## src/rtl/uart_tx_io.sv

```systemverilog
// uart_tx_io: memory-mapped 8N1 UART transmitter with a small TX FIFO.
// TXDATA (BASE+0) pushes a byte on the first cycle of a store; STATUS (BASE+4)
// reports FIFO/FSM state and clears the sticky overflow flag when written.
// Bus side: a store is a level strobe with no ready; the peripheral never
// stalls the CPU, so a push into a full FIFO (without a same-cycle pop) is
// dropped and flagged. Reads have one cycle of latency through mem_rdata.
module uart_tx_io #(
  parameter int unsigned CLK_DIV    = 434,
  parameter int unsigned FIFO_DEPTH = 8,
  parameter logic [31:0] BASE_ADDR  = 32'hffff_ff20
) (
  input  logic        clk,
  input  logic        sys_rst,
  input  logic [31:0] mem_addr,
  input  logic [31:0] mem_wdata,
  input  logic        mem_we,
  output logic [31:0] mem_rdata,
  output logic        uart_tx,
  output logic        tx_busy
);

  localparam int AW = $clog2(FIFO_DEPTH);

  typedef enum logic [1:0] {IDLE, START, DATA, STOP} state_t;

  state_t        state, state_next;
  logic [7:0]    fifo_mem [FIFO_DEPTH];
  logic [AW-1:0] rd_ptr, wr_ptr;
  logic [AW:0]   count;
  logic          we_hit_d;
  logic          overflow;
  logic [15:0]   baud_cnt;
  logic [2:0]    bit_idx;
  logic [7:0]    shreg;
  logic [3:0]    cnt4;
  logic [31:0]   status;

  logic in_win, we_hit, push_req, push_ok, pop, ovf_clr, baud_tick, fifo_full;
  logic unused_bits;

  assign in_win    = (mem_addr[31:3] == BASE_ADDR[31:3]);
  assign we_hit    = mem_we & in_win & ~mem_addr[2];
  assign push_req  = we_hit & ~we_hit_d;
  assign pop       = (state == IDLE) && (count != '0);
  assign fifo_full = (count == (AW+1)'(FIFO_DEPTH));
  // A same-cycle pop frees the slot the push lands in, so a full FIFO still accepts.
  assign push_ok   = push_req && (!fifo_full || pop);
  assign ovf_clr   = mem_we & in_win & mem_addr[2] & mem_wdata[3];
  assign baud_tick = (baud_cnt == 16'(CLK_DIV - 1));
  assign tx_busy   = (state != IDLE) || (count != '0);
  assign unused_bits = ^{mem_wdata[31:8], mem_addr[1:0]};

  // STATUS word assembled from live FIFO and FSM state.
  always_comb begin
    cnt4   = 4'(count);
    status = {20'd0, cnt4, 4'd0, overflow, (state != IDLE), fifo_full, (count == '0)};
  end

  // Next-state logic: IDLE waits for data, each serial phase ends on a baud terminal count.
  always_comb begin
    state_next = state;
    case (state)
      IDLE:    if (count != '0) state_next = START;
      START:   if (baud_tick) state_next = DATA;
      DATA:    if (baud_tick && bit_idx == 3'd7) state_next = STOP;
      STOP:    if (baud_tick) state_next = IDLE;
      default: state_next = IDLE;
    endcase
  end

  // FSM state register.
  always_ff @(posedge clk) begin
    if (sys_rst) state <= IDLE;
    else         state <= state_next;
  end

  // Baud counter, shift register and registered serial output.
  always_ff @(posedge clk) begin
    if (sys_rst) begin
      baud_cnt <= '0;
      bit_idx  <= '0;
      shreg    <= '0;
      uart_tx  <= 1'b1;
    end else begin
      if (state == IDLE || state_next != state || baud_tick) baud_cnt <= '0;
      else                                                   baud_cnt <= baud_cnt + 16'd1;
      if (pop) begin
        shreg <= fifo_mem[rd_ptr];
      end else if (state == DATA && baud_tick) begin
        shreg <= {1'b0, shreg[7:1]};
      end
      if (state != DATA)  bit_idx <= '0;
      else if (baud_tick) bit_idx <= bit_idx + 3'd1;
      case (state)
        START:   uart_tx <= 1'b0;
        DATA:    uart_tx <= shreg[0];
        default: uart_tx <= 1'b1;
      endcase
    end
  end

  // FIFO storage; contents need no reset because the pointers define validity.
  always_ff @(posedge clk) begin
    if (push_ok) fifo_mem[wr_ptr] <= mem_wdata[7:0];
  end

  // FIFO pointers and occupancy; pointers wrap naturally at the power-of-two depth.
  always_ff @(posedge clk) begin
    if (sys_rst) begin
      rd_ptr <= '0;
      wr_ptr <= '0;
      count  <= '0;
    end else begin
      if (push_ok) wr_ptr <= wr_ptr + AW'(1);
      if (pop)     rd_ptr <= rd_ptr + AW'(1);
      case ({push_ok, pop})
        2'b10:   count <= count + (AW+1)'(1);
        2'b01:   count <= count - (AW+1)'(1);
        default: count <= count;
      endcase
    end
  end

  // Store edge detect, sticky overflow and the registered read port.
  always_ff @(posedge clk) begin
    if (sys_rst) begin
      we_hit_d  <= 1'b0;
      overflow  <= 1'b0;
      mem_rdata <= '0;
    end else begin
      we_hit_d <= we_hit;
      if (push_req && !push_ok) overflow <= 1'b1;
      else if (ovf_clr)         overflow <= 1'b0;
      if (!mem_we && in_win) mem_rdata <= mem_addr[2] ? status : 32'd0;
    end
  end

endmodule

```

## config.mk

```make
export PLATFORM = ihp-sg13g2
export DESIGN_NAME = uart_tx_io
export DESIGN_NICKNAME = d
export VERILOG_FILES = /design/src/rtl/uart_tx_io.sv
export SDC_FILE = /design/constraint.sdc
export NUM_CORES = 1
export LEC_CHECK = 0
export ABC_AREA = 1
export BUFFER_PORTS_ARGS = -buffer_cell sg13g2_buf_2
export CAP_MARGIN = 20
export CELL_PAD_IN_SITES_DETAIL_PLACEMENT = 0
export CELL_PAD_IN_SITES_GLOBAL_PLACEMENT = 2
export CORE_MARGIN = 22
export CORE_UTILIZATION = 35
export DETAILED_ROUTE_END_ITERATION = 12
export PLACE_DENSITY = 0.75
export REMOVE_ABC_BUFFERS = 1
export SETUP_SLACK_MARGIN = 0.02
export SLEW_MARGIN = 20
export SYNTH_ARGS = -nofsm -noshare
export SYNTH_HDL_FRONTEND = slang
export SYNTH_SLANG_ARGS = --single-unit
```

## constraint.sdc

```tcl
create_clock -name clk -period 2.9 [get_ports clk]
set_input_delay 0.725 -clock clk [delete_from_list [all_inputs] [get_ports clk]]
set_output_delay 0.725 -clock clk [all_outputs]
set_load 0.01 [all_outputs]
```

==> out/metrics.csv, run 1 <==
stage,metric,value,unit
worst_setup_path,WS Path Type,input port to register,
logic_synthesis,count of state elements after synthesis,117,
worst_setup_path,Critical Path Max Stage Delay,0.44,ns
timing,fin. max-slew vios,0,
cells_and_area,Inserted Diodes,0,
worst_setup_path,Worst Setup Start Kind,input port,
floorplan,std cell rows,46,
timing,slew margin rel.,0.790,
cells_and_area,share of layout cells above drive strength 1,0.138,
worst_setup_path,"Max FO, Critical Path",8,
cells_and_area,Layout area overhead,25.6,%
placement,Final HPWL DP,15600,µm
clock_network,CTS clock-pin slew for the worst setup and hold paths,0.02,ns
job,maxcap violations,0,
timing,max-fanout violation count,1,
timing,Final Skew,0.00549,ns
logic_synthesis,Mean Syn Cell Area,15.2,µm²
logic_synthesis,synth top area cells,"dfrbpq_1 (53%), o21ai_1 (7.1%), nand2_1 (6.2%), a21oi_1 (5.2%), nor2_1 (4.9%)",
floorplan,Starting Density,0.356,
global_routing,initial antenna violation count,0,
logic_synthesis,post-synth cell types,33,
global_routing,total grt overflow,0,
logic_synthesis,sequential area share after synthesis,0.525,
worst_setup_path,crit end category,register,
clock_network,Post-CTS Resized,0,
pwr,worst IR drop on VDD,15.4,mV
worst_setup_path,slowest cell on the critical path,nor4_2,
drt,number of remaining DRC errors,0,
drt,Initial DRT Pass Iterations,4,
timing,Final Hold Viols,0,
floorplan,Die Area,48700,µm²
clock_network,post-CTS setup buffers,0,
floorplan,TAP cells,0,
global_routing,vias in the first global route,5169,
drt,Vias,4944,
clock_network,Worst-Skew Late Latency,0.37,ns
logic_synthesis,most common cell in the netlist,dfrbpq_1,
placement,Port Buffers,50,
clock_network,clock buffer depth,3,
timing,f_max,0.483,GHz
drt,remaining antenna violation count,0,
timing,Setup TNS,0,ns
worst_setup_path,"Data arrival, critical path",2.31,ns
cells_and_area,fin area,13700,µm²
logic_synthesis,top cell type's share of synthesized area,0.525,
cells_and_area,area of the multi-input gates,4190,µm²
drt,drt wl/cell,21.4,µm
drt,vias per cell,5.20,
status,failing checks,fanout limit,
cells_and_area,"Core Util, Final",0.447,
status,status,finished with violations,
worst_setup_path,cell mode on critical path,nand2_1,
logic_synthesis,top post-synthesis cells by count,"dfrbpq_1 (117), nand2_1 (93), o21ai_1 (86)",
logic_synthesis,Synth Warn #,1,
clock_network,CTS sink cnt,117,
worst_setup_path,cells along the critical path,buf_2 -> nand2_1 -> nor4_1 -> nand4_1 -> nor4_1 -> nand2_1 -> nor4_2 -> buf_2 -> nand2_1 -> o21ai_1,
clock_network,CTS Root Buffer Type,buf_8,
logic_synthesis,"Top FF cell, synth",dfrbpq_1,
global_routing,largest net degree at the start of global routing,17,
floorplan,Die Y-Extent,221,µm
timing,Tcrit/Tclk final,0.715,
logic_synthesis,post-synthesis cell count,716,
pwr,Power Dens Cells,384,nW/µm²
placement,global placer's final weighted congestion,0.546,
timing,min Tclk post-route,2.07,ns
clock_network,CTS Buf Count,49,
drt,overall routed net length,20300,µm
worst_setup_path,CP required,3.13,ns
global_routing,GRT Overall Usage,0.0572,
pwr,P_leak,1120,nW
clock_network,CTS tree,done,
cells_and_area,final net count,1008,
placement,dpl cell area,12100,µm²
cells_and_area,# fillers,1877,
logic_synthesis,Synth area leader,dfrbpq_1,
logic_synthesis,Post-Syn Area,10900,µm²
floorplan,Ports,101,
clock_network,# hold bufs at CTS,0,
hold_path,worst min path class,register to register,
clock_network,CTS H-Tree Depth,5,
timing,setup violation total in the final timing report,0,
pwr,Tot Pwr,5.26,mW
timing,Least-Margin Pin Slew,0.525,ns
floorplan,Core Area,30600,µm²
drt,DRT iter0 DRCs,149,
global_routing,first-pass GRT wire length,32200,µm
cells_and_area,total area of sequential cells,5730,µm²
timing,RSZ-0062 raised after global routing,no,
floorplan,Chip Width,221,µm
## worst paths after layout
path | startpoint | endpoint | slack (ns) | cells past startpoint
setup reg to reg | state[0] | fifo_mem[1][5] | 1.22 | 8
setup / recovery | mem_addr[13] | fifo_mem[1][5] | 0.83 | 10
hold reg to reg | mem_rdata[0] | mem_rdata[0] | 0.28 | 2
hold / removal | mem_rdata[0] | mem_rdata[0] | 0.28 | 2
## registers in the layout, summed over array words and instances, names as in the netlist, named ones only
name and count:
cnt4 4, shreg 8, bit_idx 3, wr_ptr 3, mem_rdata 8, rd_ptr 3
baud_cnt 16, state 2, overflow 1, uart_tx 1, we_hit_d 1, fifo_mem 64
## routing by layer
| metal | global-route usage | wire (µm) |
|---|---|---|
| Metal2 | 0.139 | 10900 |
| Metal3 | 0.0943 | 9190 |
| Metal4 | 0.000183 | 152 |
| Metal5 | 0 | 0 |
## where the power goes
group / switching, mW / internal (mW) / total (mW)
Combinational: 0.428 / 0.213 / 0.641
Sequential: 0.0478 / 2.29 / 2.34
Clock: 0.638 / 1.64 / 2.28
Total: 1.11 / 4.15 / 5.26
## metrics by stage
step	std cells	setup WS, ns	hold WS, ns
after detailed placement	890	0.417	0.278
final	950	0.828	0.283
after global placement	890	0.460	0.273
after CTS	950	0.797	0.285
after global routing	950	0.585	0.298
after floorplan	800	0.784	0.257
## critical path: cells and delay by family
kind / cells / cell delay (ns)
buffers and inverters: 2 / 0.31
AND/OR/NAND/NOR: 7 / 1.23
AO/OA/AOI/OAI: 1 / 0.04
## logic make-up after synthesis
group	share of synthesized area
AND/OR/NAND/NOR	0.220
multiplexers	0.0233
buffers and inverters	0.0893
AO/OA/AOI/OAI	0.137
XOR/XNOR	0.00399
flip-flops	0.525
other	0.00133
## cell usage in the layout (no fill, tap or decap)
cell / netlist / final
a21o_1: 3 / 3
a21oi_1: 63 / 63
a21oi_2: 1 / 1
a22oi_1: 8 / 8
and2_1: 1 / 1
and4_1: 1 / 1
buf_1: 41 / 38
buf_16: 0 / 16
buf_2: 3 / 52
buf_8: 5 / 33
dfrbpq_1: 117 / 117
inv_1: 79 / 90
inv_2: 2 / 2
mux2_1: 14 / 14
nand2_1: 93 / 93
nand2_2: 12 / 12
nand2b_1: 8 / 8
nand3_1: 17 / 17
nand3b_1: 1 / 1
nand4_1: 11 / 11
nor2_1: 74 / 74
nor2_2: 3 / 3
nor2b_1: 9 / 9
nor2b_2: 6 / 6
nor3_1: 35 / 35
nor3_2: 4 / 4
nor4_1: 5 / 5
nor4_2: 2 / 2
o21ai_1: 86 / 86
or2_1: 1 / 1
tiehi: 1 / 117
tielo: 1 / 24
xnor2_1: 3 / 3
## cell type report
| class | instances | share of cell area |
|---|---|---|
| clock buffer | 49 | 0.110 |
| clock inverter | 11 | 0.00437 |
| inverter | 81 | 0.0324 |
| multi-input combinational | 461 | 0.306 |
| sequential | 117 | 0.418 |
| tie | 141 | 0.0747 |
| timing repair buffer | 90 | 0.0545 |
Note: power is estimated with default switching activity, not from simulation.
==> run 2, diff against run 1 <==
clock period = 2.1 ns   (was 2.9 ns; I/O delays follow)
==> out/metrics.csv, run 2 (synthesis results as in run 1) <==
stage,metric,value,unit,change
drt,DRT iter0 DRCs,152,,+2.0%
drt,Metal2 wire length,11000,µm,+0.10%
clock_network,CTS clock-pin slew for the worst setup and hold paths,0.02,ns,about the same
global_routing,vias in the first global route,5367,,+3.8%
placement,dpl cell area,12200,µm²,+0.73%
timing,RSZ-0062 raised after global routing,no,,
placement,global placer's final weighted congestion,0.544,,-0.51%
global_routing,largest net degree at the start of global routing,17,,unchanged
floorplan,TAP cells,0,,unchanged
global_routing,initial antenna violation count,0,,unchanged
worst_setup_path,cells along the critical path,nor3_1 -> inv_1 -> nor2_1 -> nand2_1 -> buf_2,,
worst_setup_path,crit end category,output port,,
floorplan,Die Area,48700,µm²,unchanged
worst_setup_path,"Data arrival, critical path",1.15,ns,-1.16 ns
clock_network,CTS tree,done,,
cells_and_area,Layout area overhead,26.4,%,
placement,Port Buffers,50,,unchanged
clock_network,Post-CTS Resized,0,,unchanged
timing,slew margin rel.,0.905,,+0.115
cells_and_area,fin area,13800,µm²,+0.65%
floorplan,Starting Density,0.356,,unchanged
worst_setup_path,slowest cell on the critical path,dfrbpq_1,,
timing,setup violation total in the final timing report,0,,unchanged
timing,Tcrit/Tclk final,0.798,,
cells_and_area,"Most flops, register",fifo_mem,,
hold_path,Hold EP,fifo_mem[3][3],,
floorplan,std cell rows,46,,unchanged
floorplan,Die Y-Extent,221,µm,unchanged
timing,Final Hold Viols,0,,unchanged
drt,Metal4 wire length,277,µm,+82%
worst_setup_path,r2r setup slk,0.56,ns,-0.66 ns
pwr,Power Dens Cells,527,nW/µm²,+37%
status,status,finished with violations,,
cells_and_area,max reg flops,64,,unchanged
floorplan,Core Area,30600,µm²,unchanged
clock_network,# hold bufs at CTS,0,,unchanged
worst_setup_path,R2R depth,15,,+7
clock_network,CTS Root Buffer Type,buf_8,,
clock_network,CTS H-Tree Depth,5,,unchanged
floorplan,Ports,101,,unchanged
timing,min Tclk post-route,1.67,ns,
pwr,Clk pwr share,0.434,,about the same
placement,Final HPWL DP,15800,µm,+1.1%
pwr,power share of the combinational group,0.121,,about the same
worst_setup_path,"Max FO, Critical Path",6,,-2
cells_and_area,Layout Cells excl Fill,955,,+0.53%
status,failing checks,fanout limit,,
cells_and_area,"commonest non-fill, non-tap cells in the layout","dfrbpq_1 (117), tiehi (117), nand2_1 (93)",,
clock_network,post-CTS setup buffers,0,,unchanged
clock_network,Worst-Skew Late Latency,0.37,ns,about the same
cells_and_area,"Core Util, Final",0.450,,+0.00290
drt,drt wl/cell,21.5,µm,+0.87%
worst_setup_path,WS Path Type,register to output port,,
hold_path,critical hold path startpoint,fifo_mem[3][3],,
drt,Vias,5010,,+1.3%
drt,Top Layer Used,Metal4,,
drt,Initial DRT Pass Iterations,5,,+1
worst_setup_path,CP required,1.57,ns,-1.56 ns
clock_network,CTS Buf Count,49,,unchanged
timing,Least-Margin Pin Slew,0.237,ns,-0.288 ns
drt,vias per cell,5.25,,+0.80%
floorplan,Chip Width,221,µm,unchanged
worst_setup_path,Worst Setup Start Kind,register,,
worst_setup_path,"Largest delay share family, worst path",simple AND/OR/NAND/NOR gates,,
worst_setup_path,Bufs and invs on worst path,2,,unchanged
global_routing,first-pass GRT wire length,33200,µm,+3.3%
timing,Final Skew,0.00822,ns,+0.00273 ns
pwr,cell internal pwr,5.73,mW,+38%
timing,max-fanout violation count,1,,unchanged
worst_setup_path,reg-to-reg startpoint,baud_cnt[0],,
worst_setup_path,Critical Path Max Stage Delay,0.23,ns,-0.21 ns
cells_and_area,share of layout cells above drive strength 1,0.145,,+0.00661
pwr,Sequential Power Share,0.445,,about the same
pwr,worst IR drop on VDD,6.05,mV,-61%
drt,number of remaining DRC errors,0,,unchanged
pwr,P_leak,1120,nW,-0.54%
pwr,Sw Ratio,0.211,,-0.000337
placement,Placed Instances,895,,+0.56%
cells_and_area,Inserted Diodes,0,,unchanged
timing,fin. max-slew vios,0,,unchanged
global_routing,total grt overflow,0,,unchanged
cells_and_area,final net count,1013,,+0.50%
worst_setup_path,worst reg2reg path endpoint,baud_cnt[15],,
placement,setup slack after placement,0.0398,ns,-0.377 ns
drt,remaining antenna violation count,0,,unchanged
timing,Setup TNS,0,ns,unchanged
job,maxcap violations,0,,unchanged
clock_network,CTS sink cnt,117,,unchanged
hold_path,worst hold path stage count,2,,unchanged
global_routing,GRT Overall Usage,0.0590,,+0.00180
timing,f_max,0.597,GHz,
clock_network,clock buffer depth,3,,unchanged
cells_and_area,Top Registers,"fifo_mem x64, baud_cnt x16",,
drt,overall routed net length,20600,µm,+1.4%
timing,worst setup margin,0.425,ns,-0.403 ns
drt,wire length on Metal3,9340,µm,+1.6%
hold_path,worst min path class,register to register,,
pwr,P_sw,1.54,mW,+38%
[run 2: cell count changes in the layout (fill, tap and decap cells not counted), sizes merged]
cell,change
buf,+5
[run 2: layer usage]
layer   up-vias  global-route usage
Metal1     2759                   -
Metal2     2200               0.145
Metal3       51              0.0953
Metal4        0             0.00101
Metal5        -                   0
[run 2: layout make-up]
cell class                 instances  area, µm²
clock inverter                    11       59.9
multi-input combinational        461       4190
inverter                          81        445
timing repair buffer              95        836
clock buffer                      49       1500
tie                              141       1020
fill                            1886      16800
sequential                       117       5730
[run 2: worst max-delay path by stage]
stage | to | depth (start not counted) | from | slack (ns)
5_1_grt | tx_busy | 5 | cnt4[0] | 0.28
6_report | tx_busy | 5 | cnt4[0] | 0.43
4_1_cts | tx_busy | 5 | cnt4[0] | 0.39
3_5_place_dp | fifo_mem[4][7] | 12 | mem_addr[6] | 0.04
3_3_place_gp | fifo_mem[4][4] | 12 | mem_addr[6] | 0.07
2_1_floorplan | fifo_mem[3][0] | 8 | mem_addr[15] | 0.18
[run 2: through the flow]
step / total power [mW] / hold WS (ns)
final: 7.27 / 0.285
after global routing: 7.57 / 0.301
after CTS: 7.32 / 0.289
after detailed placement: 4.14 / 0.281
after global placement: 4.12 / 0.275
after floorplan: 3.82 / 0.257
[run 2: tightest hold or removal path, delay by kind of cell, from the launching register on]
kind / cells / cell delay, ns
compound gates: 1 / 0.04
simple gates: 1 / 0.04
flops: 1 / 0.17
[run 2: power groups by stage]
stage	Sequential, mW	Clock (mW)	Combinational [mW]
finish	3.23	3.15	0.882
global route	3.25	3.32	1.00
detailed placement	3.26	0	0.884
floorplan	3.24	0	0.583
global placement	3.25	0	0.866
CTS	3.23	3.19	0.886
==> run 3, diff against run 2 <==
clock period = 1.65 ns   (was 2.1 ns; I/O delays follow)
==> out/metrics.csv, run 3 (synthesis results as in run 1) <==
stage,metric,value,unit,change
status,status,finished with violations,,
status,failing checks,fanout limit,,
clock_network,CTS tree,done,,
drt,Metal2 wire length,11200,µm,+2.1%
floorplan,Die Y-Extent,221,µm,unchanged
drt,Vias,5119,,+2.2%
hold_path,critical hold path startpoint,mem_addr[2],,
drt,Initial DRT Pass Iterations,4,,-1
clock_network,CTS clock-pin slew for the worst setup and hold paths,0.02,ns,about the same
floorplan,std cell rows,46,,unchanged
worst_setup_path,"Max FO, Critical Path",7,,+1
worst_setup_path,Bufs and invs on worst path,4,,+2
global_routing,first-pass GRT wire length,33900,µm,+2.1%
timing,f_max,0.666,GHz,
cells_and_area,"Core Util, Final",0.465,,+0.0150
hold_path,worst min path class,input port to register,,
pwr,Sequential Power Share,0.440,,-0.005
cells_and_area,Top Registers,"fifo_mem x64, baud_cnt x16",,
worst_setup_path,slowest cell on the critical path,buf_2,,
timing,Final Hold Viols,0,,unchanged
timing,setup violation total in the final timing report,0,,unchanged
cells_and_area,Layout area overhead,30.6,%,
clock_network,CTS Root Buffer Type,buf_8,,
cells_and_area,Inserted Diodes,0,,unchanged
drt,drt wl/cell,21.2,µm,-1.6%
timing,RSZ-0062 raised after global routing,no,,
global_routing,vias in the first global route,5438,,+1.3%
timing,Final Skew,0.00539,ns,-0.00283 ns
pwr,Clk pwr share,0.431,,-0.003
timing,slew margin rel.,0.907,,+0.00181
worst_setup_path,WS Path Type,input port to register,,
floorplan,Chip Width,221,µm,unchanged
placement,dpl cell area,12700,µm²,+3.5%
clock_network,Worst-Skew Late Latency,0.37,ns,about the same
pwr,cell internal pwr,7.34,mW,+28%
global_routing,GRT Overall Usage,0.0601,,+0.00106
placement,Port Buffers,50,,unchanged
placement,Final HPWL DP,16100,µm,+1.6%
drt,Metal4 wire length,217,µm,-22%
floorplan,Ports,101,,unchanged
cells_and_area,fin area,14300,µm²,+3.3%
job,maxcap violations,0,,unchanged
worst_setup_path,reg-to-reg startpoint,baud_cnt[0],,
global_routing,largest net degree at the start of global routing,17,,unchanged
drt,remaining antenna violation count,0,,unchanged
worst_setup_path,"Data arrival, critical path",1.74,ns,+0.59 ns
pwr,Power Dens Cells,653,nW/µm²,+24%
pwr,Tot Pwr,9.32,mW,+28%
placement,global placer's final weighted congestion,0.544,,+0.11%
drt,overall routed net length,21000,µm,+2.1%
worst_setup_path,CP Launch Point,mem_addr[6],,
clock_network,clock buffer depth,3,,unchanged
timing,max-fanout violation count,1,,unchanged
clock_network,CTS sink cnt,117,,unchanged
drt,number of remaining DRC errors,0,,unchanged
timing,fin. max-slew vios,0,,unchanged
pwr,P_sw,1.97,mW,+28%
timing,min Tclk post-route,1.50,ns,
worst_setup_path,cells along the critical path,buf_2 -> inv_1 -> nand2_1 -> nor2_1 -> nand4_1 -> nor4_1 -> and2_1 -> nand4_1 -> buf_4 -> nor3_2 -> buf_2 -> nor2_1 -> a21oi_1,,
worst_setup_path,"Largest delay share family, worst path",simple AND/OR/NAND/NOR gates,,
clock_network,CTS Buf Count,49,,unchanged
cells_and_area,Layout Cells excl Fill,991,,+3.8%
global_routing,total grt overflow,0,,unchanged
worst_setup_path,CP required,1.89,ns,+0.32 ns
cells_and_area,share of layout cells above drive strength 1,0.156,,+0.0119
pwr,Sw Ratio,0.212,,+0.000430
pwr,worst IR drop on VDD,9.22,mV,+52%
cells_and_area,"commonest non-fill, non-tap cells in the layout","tiehi (117), dfrbpq_1 (116), nand2_1 (93)",,
pwr,P_leak,1100,nW,-1.9%
drt,vias per cell,5.17,,-1.5%
clock_network,CTS H-Tree Depth,5,,unchanged
floorplan,Starting Density,0.356,,unchanged
cells_and_area,max reg flops,64,,unchanged
floorplan,Die Area,48700,µm²,unchanged
placement,Placed Instances,928,,+3.7%
cells_and_area,final net count,1049,,+3.6%
floorplan,TAP cells,0,,unchanged
worst_setup_path,crit end category,register,,
floorplan,Core Area,30600,µm²,unchanged
timing,Tcrit/Tclk final,0.910,,
pwr,power share of the combinational group,0.129,,+0.008
drt,DRT iter0 DRCs,157,,+3.3%
cells_and_area,area of the multi-input gates,4200,µm²,about the same
cells_and_area,"commonest non-fill, non-tap cell in the layout",tiehi,,
global_routing,initial antenna violation count,0,,unchanged
cells_and_area,total area of sequential cells,5730,µm²,about the same
worst_setup_path,Worst Setup Start Kind,input port,,
cells_and_area,# fillers,1856,,-1.6%
cells_and_area,"Most flops, register",fifo_mem,,
worst_setup_path,Critical Path Max Stage Delay,0.20,ns,-0.03 ns
timing,Least-Margin Pin Slew,0.233,ns,-0.00454 ns
drt,wire length on Metal3,9600,µm,+2.8%
[run 3: cell types whose count changed in the layout (fill, tap and decap cells not counted)]
cell	before	now
dfrbpq_1	117	116
buf_16	16	18
buf_8	35	40
nor2_2	3	4
buf_4	2	6
buf_1	36	57
buf_2	55	59
nor2_1	74	73
dfrbpq_2	0	1
[run 3: worst register-to-register path, stage by stage, from the launching register on]
cell and delay (ns):
dfrbpq_2 0.20, nand2_2 0.06, nor2b_2 0.07, nand2_2 0.06, nor2b_2 0.08, nand2_2 0.06, nor2_2 0.08, nand2_2 0.07
nor2b_2 0.08, nand2_2 0.07, nor2b_2 0.08, nand2_2 0.07, nor2b_2 0.08, nand2_2 0.08, nor3_1 0.12, nor3_2 0.06
[run 3: area by class of cell]
type,count,area share
Clock buffer,49,0.106
Multi-Input combinational cell,461,0.295
Inverter,81,0.0312
Timing Repair Buffer,131,0.0906
Sequential cell,117,0.402
Tie cell,141,0.0718
Clock inverter,11,0.00420
[run 3: final timing paths]
kind | end | slack [ns] | cells past startpoint
max | fifo_mem[4][7] | 0.15 | 13
min | we_hit_d | 0.22 | 2
max reg2reg | baud_cnt[15] | 0.21 | 15
min reg2reg | baud_cnt[0] | 0.27 | 1
[run 3: power by group through the flow]
stage | Sequential [mW] | Combinational, mW | Clock, mW
floorplan | 4.13 | 0.742 | 0
global placement | 4.13 | 1.18 | 0
detailed placement | 4.13 | 1.20 | 0
CTS | 4.10 | 1.21 | 4.07
global route | 4.12 | 1.38 | 4.22
finish | 4.10 | 1.20 | 4.02
[run 3: what timing repair did]
action,in CTS,in global routing
setup buffers,0,3
setup endpoints to repair,0,9
hold buffers,0,0
resized for setup,0,2
[run 3: metal layers]
layer,up-vias,global-route usage,part of all wire
Metal1,2829,-,-
Metal2,2248,0.149,0.53
Metal3,42,0.0974,0.46
Metal4,0,0,0.010
Metal5,-,0,0
[run 3: stage by stage]
step           worst slack, ns  setup TNS, ns  hold slack, ns
6_report                 0.149              0           0.217
5_1_grt                 0.0266              0           0.204
4_1_cts                  0.127              0           0.202
3_5_place_dp            -0.232          -9.55           0.279
3_3_place_gp            -0.220          -9.45           0.277
2_1_floorplan           -0.153          -2.10           0.257
